==> src/rtl/jk_reg_arbiter_pkg.sv <==
// Shared definitions for the round-robin JK register arbiter: opcodes,
// control FSM states and the command counter width.
package jk_reg_arbiter_pkg;

  localparam logic [1:0] OP_LOAD = 2'b00;
  localparam logic [1:0] OP_SET  = 2'b01;
  localparam logic [1:0] OP_CLR  = 2'b10;
  localparam logic [1:0] OP_TOG  = 2'b11;

  localparam int CNT_W = 16;

  typedef enum logic {
    IDLE   = 1'b0,
    ACTIVE = 1'b1
  } state_e;

endpackage

==> src/rtl/jk_reg_arbiter_cell.sv <==
// Single JK flip-flop bit: hold on 00, clear on 01, set on 10, toggle on 11.
// Synchronous active-high reset clears the bit.
module jk_cell (
  input  logic clk,
  input  logic rst,
  input  logic j,
  input  logic k,
  output logic q,
  output logic qb
);

  logic q_q;
  logic q_d;

  always_comb begin
    q_d = q_q;
    case ({j, k})
      2'b00:   q_d = q_q;
      2'b01:   q_d = 1'b0;
      2'b10:   q_d = 1'b1;
      default: q_d = ~q_q;
    endcase
  end

  always_ff @(posedge clk) begin
    if (rst) begin
      q_q <= 1'b0;
    end else begin
      q_q <= q_d;
    end
  end

  assign q  = q_q;
  assign qb = ~q_q;

endmodule

==> src/rtl/jk_reg_arbiter.sv <==
// Round-robin arbiter granting one requester per cycle access to a shared
// WIDTH-bit register built from JK cells.
module jk_reg_arbiter
  import jk_reg_arbiter_pkg::*;
#(
  parameter int WIDTH = 8,
  parameter int NREQ  = 4
) (
  input  logic                  clk,
  input  logic                  rst,
  input  logic [NREQ-1:0]       req_valid,
  input  logic [2*NREQ-1:0]     req_op,
  input  logic [WIDTH*NREQ-1:0] req_data,
  input  logic [WIDTH*NREQ-1:0] req_mask,
  output logic [NREQ-1:0]       req_ready,
  output logic [2:0]            grant_id,
  output logic [WIDTH-1:0]      q,
  output logic [WIDTH-1:0]      qb,
  output logic                  upd,
  output logic [CNT_W-1:0]      cmd_cnt
);

  // Handshake: a command transfers in any cycle where req_valid[i] and
  // req_ready[i] are both high; the requester keeps op/data/mask stable until
  // then, and dropping valid beforehand withdraws the command.

  state_e             state_q, state_d;
  logic [2:0]         ptr_q, ptr_d;
  logic [CNT_W-1:0]   cnt_q, cnt_d;
  logic [NREQ-1:0]    ready;
  logic [2:0]         gid;
  logic               xfer;
  logic [1:0]         g_op;
  logic [WIDTH-1:0]   g_data, g_mask;
  logic [WIDTH-1:0]   j, k;

  // Search upward from ptr, wrapping at NREQ; first valid requester wins.
  always_comb begin
    int  idx;
    logic found;
    ready = '0;
    gid   = '0;
    found = 1'b0;
    idx   = 0;
    for (int off = 0; off < NREQ; off++) begin
      idx = int'(ptr_q) + off;
      if (idx >= NREQ) idx = idx - NREQ;
      if (!found && req_valid[idx]) begin
        found      = 1'b1;
        ready[idx] = 1'b1;
        gid        = 3'(idx);
      end
    end
    if (rst) begin
      ready = '0;
      gid   = '0;
    end
  end

  assign xfer = |(req_valid & ready);

  always_comb begin
    g_op   = req_op[2*int'(gid) +: 2];
    g_data = req_data[WIDTH*int'(gid) +: WIDTH];
    g_mask = req_mask[WIDTH*int'(gid) +: WIDTH];
    j      = '0;
    k      = '0;
    if (xfer) begin
      case (g_op)
        OP_LOAD: begin j = g_mask & g_data; k = g_mask & ~g_data; end
        OP_SET:  begin j = g_mask;          k = '0;               end
        OP_CLR:  begin j = '0;              k = g_mask;           end
        default: begin j = g_mask;          k = g_mask;           end
      endcase
    end
  end

  always_comb begin
    state_d = state_q;
    ptr_d   = ptr_q;
    cnt_d   = cnt_q;
    case (state_q)
      IDLE:    if (xfer)  state_d = ACTIVE;
      default: if (!xfer) state_d = IDLE;
    endcase
    if (xfer) begin
      ptr_d = (int'(gid) == NREQ - 1) ? 3'd0 : gid + 3'd1;
      cnt_d = cnt_q + 1'b1;
    end
  end

  always_ff @(posedge clk) begin
    if (rst) begin
      state_q <= IDLE;
      ptr_q   <= '0;
      cnt_q   <= '0;
    end else begin
      state_q <= state_d;
      ptr_q   <= ptr_d;
      cnt_q   <= cnt_d;
    end
  end

  for (genvar b = 0; b < WIDTH; b++) begin : g_cell
    jk_cell u_cell (
      .clk (clk),
      .rst (rst),
      .j   (j[b]),
      .k   (k[b]),
      .q   (q[b]),
      .qb  (qb[b])
    );
  end

  assign req_ready = ready;
  assign grant_id  = gid;
  assign upd       = (state_q == ACTIVE);
  assign cmd_cnt   = cnt_q;

endmodule

==> config.mk <==
export PLATFORM = asap7
export DESIGN_NAME = jk_reg_arbiter
export DESIGN_NICKNAME = d
export VERILOG_FILES = /design/src/rtl/jk_reg_arbiter_pkg.sv /design/src/rtl/jk_reg_arbiter_cell.sv /design/src/rtl/jk_reg_arbiter.sv
export SDC_FILE = /design/constraint.sdc
export NUM_CORES = 1
export LEC_CHECK = 0
export BUFFER_PORTS_ARGS = -buffer_cell BUFx2_ASAP7_75t_R
export CORE_MARGIN = 2.5
export CORE_UTILIZATION = 46
export CORNER = BC
export CTS_CLUSTER_SIZE = 8
export DETAILED_ROUTE_END_ITERATION = 7
export PLACE_DENSITY = 0.76
export SKIP_LAST_GASP = 1
export SLEW_MARGIN = 40
export SYNTH_ARGS = -nofsm -noshare
export SYNTH_HDL_FRONTEND = slang
export SYNTH_SLANG_ARGS = --single-unit
==> constraint.sdc <==
# times in ps, capacitances in fF
create_clock -name clk -period 300 [get_ports clk]
set_input_delay 60 -clock clk [delete_from_list [all_inputs] [get_ports clk]]
set_output_delay 60 -clock clk [all_outputs]
set_load 0.5 [all_outputs]
* After elaboration in Yosys (flattened, before gate mapping)
Cells that the tools add are included.
** Cells by class
- Add/sub/neg operators :: 9
- Magnitude comparators :: 12
- Equality and inequality tests :: 19
- Shifts and indexed selects :: 3
- Muxes and demuxes :: 51
- Bitwise operators :: 15
- Reduce and logical (&&, ||, !) cells :: 20
** Operators with widths (number)
- greater-or-equal comparator 32 x 1 -> 1 bit (second input constant) :: 4
- less-than comparator 32 x 4 -> 1 bit (second input constant) :: 4
- two-way mux 32 bit :: 4
- indexed part select 32 x 7 -> 8 bit :: 2
- one-hot mux 8 bit (2 select lines) :: 2
- one-hot mux 1 bit (3 select lines) :: 8
- two-way mux 4 bit :: 5
- equality test 2 x 1 -> 1 bit (second input constant) :: 9
- equality test 2 bit (second input constant) :: 9
- zero test 2 bit :: 9
- two-way mux 3 bit :: 6
- adder 16 x 1 -> 16 bit (second input constant) :: 1
- bitwise AND 8 bit :: 2
- two-way mux 1 bit :: 16
- two-way mux 8 bit :: 2
- subtractor 4 x 3 -> 5 bit (second input constant) :: 3
- greater-or-equal comparator 4 x 3 -> 1 bit (second input constant) :: 3
- OR 4 bit :: 3
- adder 3 x 2 -> 4 bit (second input constant) :: 2
- binary-select mux 1 bit (select 2 bit) :: 4
- demux 1 bit (select 2 bit) :: 4
- inverter 1 bit :: 8
- inverter 8 bit :: 1
- indexed part select 8 x 5 -> 2 bit :: 1
- 9 further kinds :: 17
** Storage, ports and cells
- Register bits :: 28
- Input bits :: 78

* Logic depth before layout (Yosys ltp)
Gate-level depths: netlist of run 1.
- Depth after elaboration :: 23
- Mapped depth :: 11

* Hierarchy
A second synthesis of run 1 with hierarchy kept.
** Unflattened totals
- Cells, all modules :: 337
- Area total of the unflattened synthesis :: 38.375 µm²
** Modules (own cells, without submodules)
- jk_reg_arbiter :: instances 1, cells each 297, area each 33.359 µm², sequential area each 5.832 µm²
- jk_cell :: instances 8, cells each 5, area each 0.627 µm², sequential area each 0.292 µm²

* Worst setup path before layout of run 1
OpenSTA, ideal clock, no wires.
- Kind :: input-to-reg
- Start :: input req_valid[0]
- End :: register g_cell[2].u_cell.q_q
- Setup time :: 8.9 ps
- Arrival time :: 285.5 ps
- Data required time :: 291.1 ps
- Slack :: 5.6 ps
- Stages on the path :: 10
- Path buffers :: 2
- Path through :: BUFx6f -> OR3x1 -> OR4x1 -> OA21x2 -> OA211x2 -> OR5x1 -> AND3x2 -> BUFx6f -> AO221x1 -> OA221x2
** Between the ends
- Longest elaborated chain between the ends :: 21
** Ends and longest elaborated chain
- start, declared :: RTL line jk_reg_arbiter.sv:11 : input logic [NREQ-1:0] req_valid,
- binary-select mux 1 bit (select 2 bit) :: RTL line jk_reg_arbiter.sv:48 : if (!found && req_valid[idx]) begin
- two-way mux 1 bit (implied by the code) (2 in a row) :: RTL line jk_reg_arbiter.sv:48
- two-way mux 1 bit :: RTL line jk_reg_arbiter.sv:48
- zero test 1 bit :: RTL line jk_reg_arbiter.sv:48
- logical AND 1 bit :: RTL line jk_reg_arbiter.sv:48
- two-way mux 1 bit :: RTL line jk_reg_arbiter.sv:48
- zero test 1 bit :: RTL line jk_reg_arbiter.sv:48
- logical AND 1 bit :: RTL line jk_reg_arbiter.sv:48
- [4 not listed]
- two-way mux 3 bit :: RTL line jk_reg_arbiter.sv:54 : if (rst) begin
- indexed part select 32 x 7 -> 8 bit :: RTL line jk_reg_arbiter.sv:64 : g_data = req_data[WIDTH*int'(gid) +: WIDTH];
- inverter 8 bit :: RTL line jk_reg_arbiter.sv:70 : OP_LOAD: begin j = g_mask & g_data; k = g_mask & ~g_data; end
- bitwise AND 8 bit :: RTL line jk_reg_arbiter.sv:70
- one-hot mux 8 bit (2 select lines) :: RTL line jk_reg_arbiter.sv:69 : case (g_op)
- two-way mux 8 bit :: RTL line jk_reg_arbiter.sv:68 : if (xfer) begin
- equality test 2 bit (tied with other cells) :: RTL line jk_reg_arbiter_cell.sv:17 : case ({j, k})
- one-hot mux 1 bit (3 select lines) :: RTL line jk_reg_arbiter_cell.sv:17
- end signal, assigned :: RTL line jk_reg_arbiter_cell.sv:29 : q_q <= q_d;
- end, declared :: RTL line jk_reg_arbiter_cell.sv:12 : logic q_q;
Parallel ways exist; a longest one is shown, timed or not. The select of a mux whose other input is x is not followed.
A chain may end at the register's enable or synchronous reset.

* Worst setup path after layout of run 1
- Start :: register ptr_q[1]
- End :: output grant_id[2]
** Between the ends
- Longest elaborated chain between the ends :: 16
** Ends and longest elaborated chain
- start, declared :: RTL line jk_reg_arbiter.sv:28 : logic [2:0] ptr_q, ptr_d;
- start signal, assigned :: RTL line jk_reg_arbiter.sv:99 : ptr_q <= ptr_d;
- branches (longest 14 deep; another with subtractor 4 x 3 -> 5 bit)
- two-way mux 3 bit * :: RTL line jk_reg_arbiter.sv:48
- two-way mux 3 bit * :: RTL line jk_reg_arbiter.sv:54
- end, declared :: RTL line jk_reg_arbiter.sv:16 : output logic [2:0] grant_id,
Every way passes the cells marked *. The select of a mux whose other input is x is not followed.

==> results.yml, run 1 <==
status:
  run_status: "finished with violations"
  violations: "setup timing"
sta:
  rsz0062_at_grt: "yes"
  worst_slew_pin_slew_ps: 91.05
  finClkSkew_ps: 3.880
  finalSetupTns_ps: -8.865
  fin_crit_sh_pct: 103.0
  fmax_mhz: 3238
  hold_viol: 0
  setup_slack_ps: -8.865
  relSlewSlack_pct: 71.55
  slew_viol_final: 0
  layout_min_cycle_time_ps: 308.9
  setup_viol: 1
synthesis:
  synth_area_um2: 39.89
  synth_area_leader_cell: "DFFHQNx1"
  syn_area_per_cell_um2: 0.1108
  ys_seq_elements: 28
  yosysSeqAreaShare_pct: 20.47
  synth_warnings: 1
  async_flop_share_pct: 0
  synthFlopType: "DFFHQNx1"
  synthTopCellsByArea: "DFFHQNx1 (20%), NAND2x1 (8.8%), AND2x2 (6.6%)"
  yosys.area.top_type_share_pct: 20.47
  synth_cells: 360
  yosys.cell_types.count: 34
  syn_nets: 438
clock_tree:
  cts-hold-fix-buffers: 0
  cts_buffers: 3
  path_clk_slew_ps: 37
  cts_tree: "done"
  clockBufferDepth: 2
  htreeDepth: 1
  worstSkewPairLatency_ps: 40
  cts_num_sinks: 28
  cts_root_buffer: "BUFx2"
worst_hold_path:
  whs_path_depth: 1
  hold_path.class: "flop to flop"
  hp-start: "cmd_cnt[7]"
  min_to: "cmd_cnt[7]"
global_route:
  grt_pass1_wl_mm: 1.785
  grt_pass1_vias: 3558
  track_usage_pct: 6.556
  grt_remaining_overflow: 0
  grt_max_degree: 39
critical_path:
  cp-start-kind: "flop"
  reg2reg_slack_ps: 5
  ff2ff_path_depth: 12
  cp_data_required_time_ps: 240
  worstPathArrival_ps: 249
  reg2reg_to: "cmd_cnt[5]"
  cp-end-kind: "output pin"
  r2r-start: "ptr_q[1]"
  crit_chain: "BUFx3 > OR3x1 > OR2x2 > OA211x2 > OA211x2 > OR5x1 > INVx1 > BUFx3"
  cpPeakStageDelay_ps: 52
  cp_max_fo: 3
  worstSetupPathType: "flop to output pin"
  cp_slowest_cell: "DFFHQNx2"
floorplan:
  start_util_pct: 48.48
  die-area_um2: 204.8
  die_h_um: 14.31
  die_x_um: 14.31
  ios: 118
  coreArea_um2: 82.27
  rows: 33
detailed_routing:
  drtAntennaViolNets: 0
  first_iter_violations: 100
  via_count: 3725
  via_per_inst: 6.628
  drc: 0
  wl_mm: 1.176
  first_pass_iters: 4
  wl_per_cell_um: 2.093
layout:
  multi_input_area_um2: 26.83
  drive_above_1_share_pct: 52.22
  layout_common_cells: "BUFx2 (119), BUFx3 (45), INVx1 (40), NAND2x1 (39), AND2x2 (30)"
  layout.nets: 575
  syn2layout_area_growth_pct: 32.75
  final_common_cell: "BUFx2"
  final_area_um2: 52.95
  finalNonFillerCells: 562
  nFillCells: 490
  diodes: 0
  regArea_um2: 8.179
power:
  power.leakage_nw: 35.70
  p_total_mw: 0.5338
  worst_ir_drop_vdd_v: 0.002858
  power.density_mw_per_mm2: 10080
place:
  io_buffers: 117
  dp_hpwl_um: 988.8
  dp_cells: 544
  dpl_cell_area_um2: 51.15
  place_ws_ps: -11.78
  gp_congestion: 0.5606
run:
  max_cap_viol_count: 0
critical path, delay by kind of cell (launching register included):
kind | cells | cell delay [ps]
AO/OA/AOI/OAI | 2 | 46
buffers and inverters | 3 | 38
flip-flops | 1 | 52
AND/OR/NAND/NOR | 3 | 73
metal layers:
layer / GRT usage, % / up-vias / routed length [um]
M1: - / 1518 / -
M2: 11.69 / 1889 / 364
M3: 11.96 / 253 / 518
M4: 6.313 / 63 / 215
M5: 2.470 / 2 / 77
M6: 0 / 0 / 0
M7: 0 / - / 0
power by group:
group          switching, mW  internal (mW)  total [mW]
clock network         0.0462         0.0159      0.0622
registers             0.0115          0.161       0.172
logic                  0.135          0.164       0.300
total                  0.193          0.341       0.534
area by class of cell:
class / count / area share (%)
clock buffers: 3 / 0.4130
clock inverters: 1 / 0.1377
inverters: 44 / 3.827
multi-input cells: 250 / 50.66
flip-flops and latches: 28 / 15.45
well taps: 66 / 3.634
repair buffers: 170 / 25.88
kinds of logic after synthesis:
family          share of synthesized area (%)
compound gates                          31.62
xor+xnor                                1.608
buf+inv                                 12.46
flops                                   20.47
simple gates                            33.85
cells in the mapped netlist (2+ instances only):
cell,count
INVx1,42
NAND2x1,40
BUFx2,31
AND2x2,30
DFFHQNx1,28
AO21x1,26
OR3x1,26
AND3x1,20
AO221x1,13
OA21x2,13
OA211x2,9
AOI21x1,8
OA221x2,8
OAI21x1,8
OR4x1,8
AO32x1,7
OR2x2,7
NOR2x1,6
BUFx3,4
XNOR2x2,4
NOR3x1,3
AO211x2,2
BUFx6f,2
INVx2,2
NAND3x1,2
OA31x2,2
OR5x1,2
what timing repair did:
| action | in CTS | in global routing |
|---|---|---|
| setup endpoints to repair | 4 | 4 |
| gates cloned | 0 | 0 |
| setup buffers | 4 | 10 |
| gates resized for setup | 6 | 5 |
| pin swaps | 1 | 2 |
worst max-delay path by stage:
stage,start,end,slack [ps]
3_5_place_dp,req_valid[1],req_ready[3],-12
3_3_place_gp,req_valid[1],req_ready[3],-8
6_report,ptr_q[1],grant_id[2],-9
5_1_grt,ptr_q[1],grant_id[2],-17
2_1_floorplan,req_valid[0],g_cell[2].u_cell.q,6
4_1_cts,ptr_q[1],grant_id[2],-12
stage by stage:
step           util, %  hold WS [ps]
6_report         64.36         40.77
3_5_place_dp     62.17         39.28
5_1_grt          64.36         43.11
3_3_place_gp     62.17         38.88
2_1_floorplan        -         37.53
4_1_cts          63.10         40.83
state kept, by name (all words and copies together) (netlist names):
| name | count |
|---|---|
| ptr_q | 3 |
| g_cell.u_cell.q | 8 |
| upd | 1 |
| cmd_cnt | 16 |
Note: power is estimated with default switching activity, not from simulation.
==> run 2, diff against run 1 <==
--- a/config.mk
+++ b/config.mk
@@ -11,7 +11,7 @@
 export CORNER = BC
 export CTS_CLUSTER_SIZE = 8
 export DETAILED_ROUTE_END_ITERATION = 7
-export PLACE_DENSITY = 0.76
+export PLACE_DENSITY = 0.88
 export SKIP_LAST_GASP = 1
 export SLEW_MARGIN = 40
 export SYNTH_ARGS = -nofsm -noshare
==> run 2 against run 1 <==
  * The run still ends with setup timing unresolved
  * Setup slack improved by 0.29 ps
  * Sequential share of layout area grew 0.38 points
  * Design area shrank 2.4%
  * Die area unchanged
  * Total power is 2.3% lower
  * Utilization down 1.5 points
  * Fmax hardly changed
  * Sequential power about the same
  * Combinational power shrank 4%
  * First-iteration DRC count up 7.0%
  * Critical path depth did not move
  * Worst hold slack improved by 0.99 ps
  * Largest cell class unchanged
==> results.yml, run 2 (synthesis results as in run 1) <==
critical_path:
  cp-end-kind: "output pin"
  cp_max_fo: 3
  reg2reg_slack_ps: 11
  worstPathArrival_ps: 249
  cp_data_required_time_ps: 240
  crit_chain: "BUFx6f > OR3x1 > OR4x1 > OA21x2 > OA211x2 > OR5x1 > INVx1 > BUFx2"
  cp_slowest_cell: "DFFHQNx2"
  cpPeakStageDelay_ps: 50
  worstSetupPathType: "flop to output pin"
  crit_family: "simple AND/OR/NAND/NOR gates"
  cp-start-kind: "flop"
  crit_buf_inv: 3
clock_tree:
  cts-hold-fix-buffers: 0
  cts_buffers: 3
  clockBufferDepth: 2
  htreeDepth: 1
  worstSkewPairLatency_ps: 39
  cts_num_sinks: 28
  cts_tree: "done"
  cts_root_buffer: "BUFx2"
  path_clk_slew_ps: 36
sta:
  layout_min_cycle_time_ps: 308.6
  hold_viol: 0
  slew_viol_final: 0
  worst_slew_pin_slew_ps: 87.86
  setup_slack_ps: -8.579
  rsz0062_at_grt: "yes"
  setup_viol: 3
  fin_crit_sh_pct: 102.9
  relSlewSlack_pct: 72.54
  finClkSkew_ps: 3.506
  fmax_mhz: 3241
layout:
  final_common_cell: "BUFx2"
  syn2layout_area_growth_pct: 29.57
  layout_common_cells: "BUFx2 (120), INVx1 (40), NAND2x1 (39), BUFx3 (37), AND2x2 (30)"
  multi_input_area_um2: 26.81
  regArea_um2: 8.179
  final_area_um2: 51.69
  drive_above_1_share_pct: 50.93
  nFillCells: 447
  finalNonFillerCells: 551
  largest_register_ffs: 16
  layout.nets: 564
  diodes: 0
detailed_routing:
  drc: 0
  first_pass_iters: 4
  via_per_inst: 6.789
  drtAntennaViolNets: 0
  via_count: 3741
  wl_mm: 1.183
  wl_per_cell_um: 2.147
  first_iter_violations: 107
status:
  run_status: "finished with violations"
  violations: "setup timing"
power:
  p_int_mw: 0.3309
  p_comb_share_pct: 55.3
  p_clk_share_pct: 11.8
  p_switching_mw: 0.1903
  power.share.sequential_pct: 32.9
  power.leakage_nw: 34.37
  power.density_mw_per_mm2: 10090
  worst_ir_drop_vdd_v: 0.003056
  switching_share_pct: 36.50
floorplan:
  start_util_pct: 48.48
  die_x_um: 14.31
  die-area_um2: 204.8
  rows: 33
  die_h_um: 14.31
  ios: 118
  coreArea_um2: 82.27
global_route:
  grt_max_degree: 39
  grt_pass1_vias: 3538
  grt_pass1_wl_mm: 1.777
  track_usage_pct: 6.524
  grt_remaining_overflow: 0
place:
  gp_congestion: 0.5572
  dp_hpwl_mm: 1.001
  io_buffers: 117
  dpl_cell_area_um2: 50.01
  dp_cells: 533
worst_hold_path:
  hold_path.class: "flop to flop"
run:
  max_cap_viol_count: 0
[run 2: metrics by stage]
stage	hold slack (ps)	util [%]	total power, mW	setup TNS, ps	setup slack [ps]
after global routing	44.09	62.82	0.5372	-35.88	-16.06
after floorplan	37.53	-	0.3871	0	5.579
after detailed placement	40.77	60.78	0.4523	-15.06	-2.686
final	41.76	62.82	0.5213	-14.08	-8.579
after global placement	38.94	60.78	0.4487	-0.2557	-0.1748
after CTS	42.31	62.22	0.5162	-14.16	-7.998
[run 2: layout make-up]
class | count | share of cell area (%)
Clock buffer | 3 | 0.4231
Clock inverter | 1 | 0.1410
Inverter | 44 | 3.836
Multi-Input combinational cell | 250 | 51.88
Sequential cell | 28 | 15.83
Tap cell | 66 | 3.724
Timing Repair Buffer | 159 | 24.17
[run 2: routing by layer]
layer  vias up  GRT usage, %  wire, um
M5           0         1.698        54
M4          47         7.071       236
M1        1496             -         -
M2        1919         11.09       360
M6           0             0         0
M3         279         12.33       530
M7           -             0         0
[run 2: power by group through the flow]
stage | combinational (mW) | sequential (mW) | clock, mW
after floorplan | 0.213 | 0.174 | 0
after global placement | 0.271 | 0.178 | 0
after detailed placement | 0.274 | 0.178 | 0
after CTS | 0.283 | 0.171 | 0.0614
after global routing | 0.300 | 0.172 | 0.0649
final | 0.288 | 0.172 | 0.0615
[run 2: worst paths after layout]
path                                           end  depth (start not counted)  startpoint
worst min register to register          cmd_cnt[7]                          1  cmd_cnt[7]
worst min-delay path                    cmd_cnt[7]                          1  cmd_cnt[7]
worst max register to register  g_cell[3].u_cell.q                         11    ptr_q[1]
worst max-delay path                   grant_id[2]                          8    ptr_q[1]
[run 2: timing repair]
item / in CTS / in global routing
endpoints found under the setup margin: 5 / 5
pin swaps: 3 / 4
resized for setup: 5 / 0
setup buffers: 8 / 7
==> run 3, diff against run 2 <==
--- a/config.mk
+++ b/config.mk
@@ -6,11 +6,13 @@
 export NUM_CORES = 1
 export LEC_CHECK = 0
 export BUFFER_PORTS_ARGS = -buffer_cell BUFx2_ASAP7_75t_R
+export CORE_ASPECT_RATIO = 1.2
 export CORE_MARGIN = 2.5
 export CORE_UTILIZATION = 46
 export CORNER = BC
 export CTS_CLUSTER_SIZE = 8
 export DETAILED_ROUTE_END_ITERATION = 7
+export MAX_ROUTING_LAYER = M5
 export PLACE_DENSITY = 0.88
 export SKIP_LAST_GASP = 1
 export SLEW_MARGIN = 40
==> run 3 against run 2 <==
  * Clock power down 3.4%
  * The run still ends with setup timing unresolved
  * Total power shrank 1.6%
  * Sequential cell count is the same
  * Sequential power about the same
  * Global-route usage is 1.9 points higher
  * Final cell count increased by 0.54%
  * Routed wire length shrank 1.6%
==> results.yml, run 3 (synthesis results as in run 1) <==
status:
  run_status: "finished with violations"
  violations: "setup timing"
layout:
  layout_common_cells: "BUFx2 (119), INVx1 (41), NAND2x1 (39), BUFx3 (34), AND2x2 (30)"
  largest_register_ffs: 16
  drive_above_1_share_pct: 50.00
  syn2layout_area_growth_pct: 28.91
  finalNonFillerCells: 554
  final_area_um2: 51.42
  regArea_um2: 8.165
  layout.nets: 559
  nFillCells: 465
  multi_input_area_um2: 26.81
  diodes: 0
  final_util_pct: 61.11
  final_common_cell: "BUFx2"
critical_path:
  cp_data_required_time_ps: 240
  cp-start-kind: "flop"
  r2r-start: "ptr_q[1]"
  worstSetupEndpoint: "grant_id[2]"
  reg2reg_to: "g_cell[6].u_cell.q"
  cp_max_fo: 7
  worstPathArrival_ps: 244
  ff2ff_path_depth: 12
  worstSetupPathType: "flop to output pin"
  cp-startpoint: "ptr_q[1]"
  cp-end-kind: "output pin"
  reg2reg_slack_ps: 20
run:
  max_cap_viol_count: 0
floorplan:
  rows: 37
  start_util_pct: 47.40
  die-area_um2: 205.2
  coreArea_um2: 84.16
  die_h_um: 15.20
  ios: 118
  die_x_um: 13.50
sta:
  worst_slew_pin_slew_ps: 87.64
  relSlewSlack_pct: 72.61
  layout_min_cycle_time_ps: 304.2
  setup_slack_ps: -4.245
  finalSetupTns_ps: -4.245
  setup_viol: 1
  fmax_mhz: 3287
  hold_ws_ps: 41.13
  hold_viol: 0
  slew_viol_final: 0
  finClkSkew_ps: 3.513
  rsz0062_at_grt: "yes"
  fin_crit_sh_pct: 101.4
detailed_routing:
  first_iter_violations: 122
  drtAntennaViolNets: 0
  wl_per_cell_um: 2.101
  wl_mm: 1.164
  first_pass_iters: 4
  via_per_inst: 6.653
  via_count: 3686
  drc: 0
global_route:
  track_usage_pct: 8.430
  grt_pass1_wl_mm: 1.739
  grt_max_degree: 33
  grt_remaining_overflow: 0
  grt_pass1_vias: 3551
place:
  gp_congestion: 0.6399
  io_buffers: 117
  dpl_cell_area_um2: 50.24
  dp_hpwl_mm: 1.004
  place_ws_ps: 0.4654
  dp_cells: 541
clock_tree:
  worstSkewPairLatency_ps: 39
  cts_root_buffer: "BUFx2"
  cts_num_sinks: 28
  cts_tree: "done"
  htreeDepth: 1
  cts-hold-fix-buffers: 0
  cts_buffers: 3
  path_clk_slew_ps: 35
  clockBufferDepth: 2
worst_hold_path:
  whs_path_depth: 1
  hp-start: "cmd_cnt[7]"
  hold_path.class: "flop to flop"
power:
  power.density_mw_per_mm2: 9980
  worst_ir_drop_vdd_v: 0.003346
  power.leakage_nw: 33.74
  p_total_mw: 0.5132
-- run 3: critical path, cell delays in order, from the launching register on --
cell	delay, ps
DFFHQNx1	43
BUFx6f	18
OR3x1	22
OR4x1	23
OA21x2	15
OA211x2	27
OR5x1	36
INVx1	8
BUFx3	12
-- run 3: worst min-delay path by stage --
stage	slack (ps)	end
6_report	41	cmd_cnt[7]
3_3_place_gp	40	cmd_cnt[7]
4_1_cts	42	cmd_cnt[7]
5_1_grt	44	cmd_cnt[14]
3_5_place_dp	40	cmd_cnt[7]
2_1_floorplan	38	cmd_cnt[7]
-- run 3: what timing repair did --
item / in CTS / in global routing
gates resized for setup: 4 / 0
setup endpoints to repair: 3 / 3
pin swaps: 4 / 2
setup buffers: 5 / 5
endpoints found under the hold margin: 0 / 0
-- run 3: cell type report --
type                            count  share of cell area, %
Tap cell                           74                  4.196
Clock inverter                      1                 0.1418
Timing Repair Buffer              154                  23.36
Sequential cell                    28                  15.88
Clock buffer                        3                 0.4253
Multi-Input combinational cell    250                  52.14
Inverter                           44                  3.856
-- run 3: metal layers --
metal / vias up / GRT usage, % / routed length (um)
M7: - / - / 0
M3: 285 / 13.39 / 542
M1: 1486 / - / -
M5: 0 / 2.143 / 82
M4: 66 / 5.451 / 207
M2: 1849 / 10.72 / 332
M6: 0 / - / 0
-- run 3: where the power goes --
part | internal [mW] | switching, mW | leakage (nW) | total (mW)
clock | 0.0158 | 0.0436 | 0.179 | 0.0594
sequential | 0.160 | 0.0104 | 4.58 | 0.171
combinational | 0.151 | 0.133 | 29.0 | 0.283
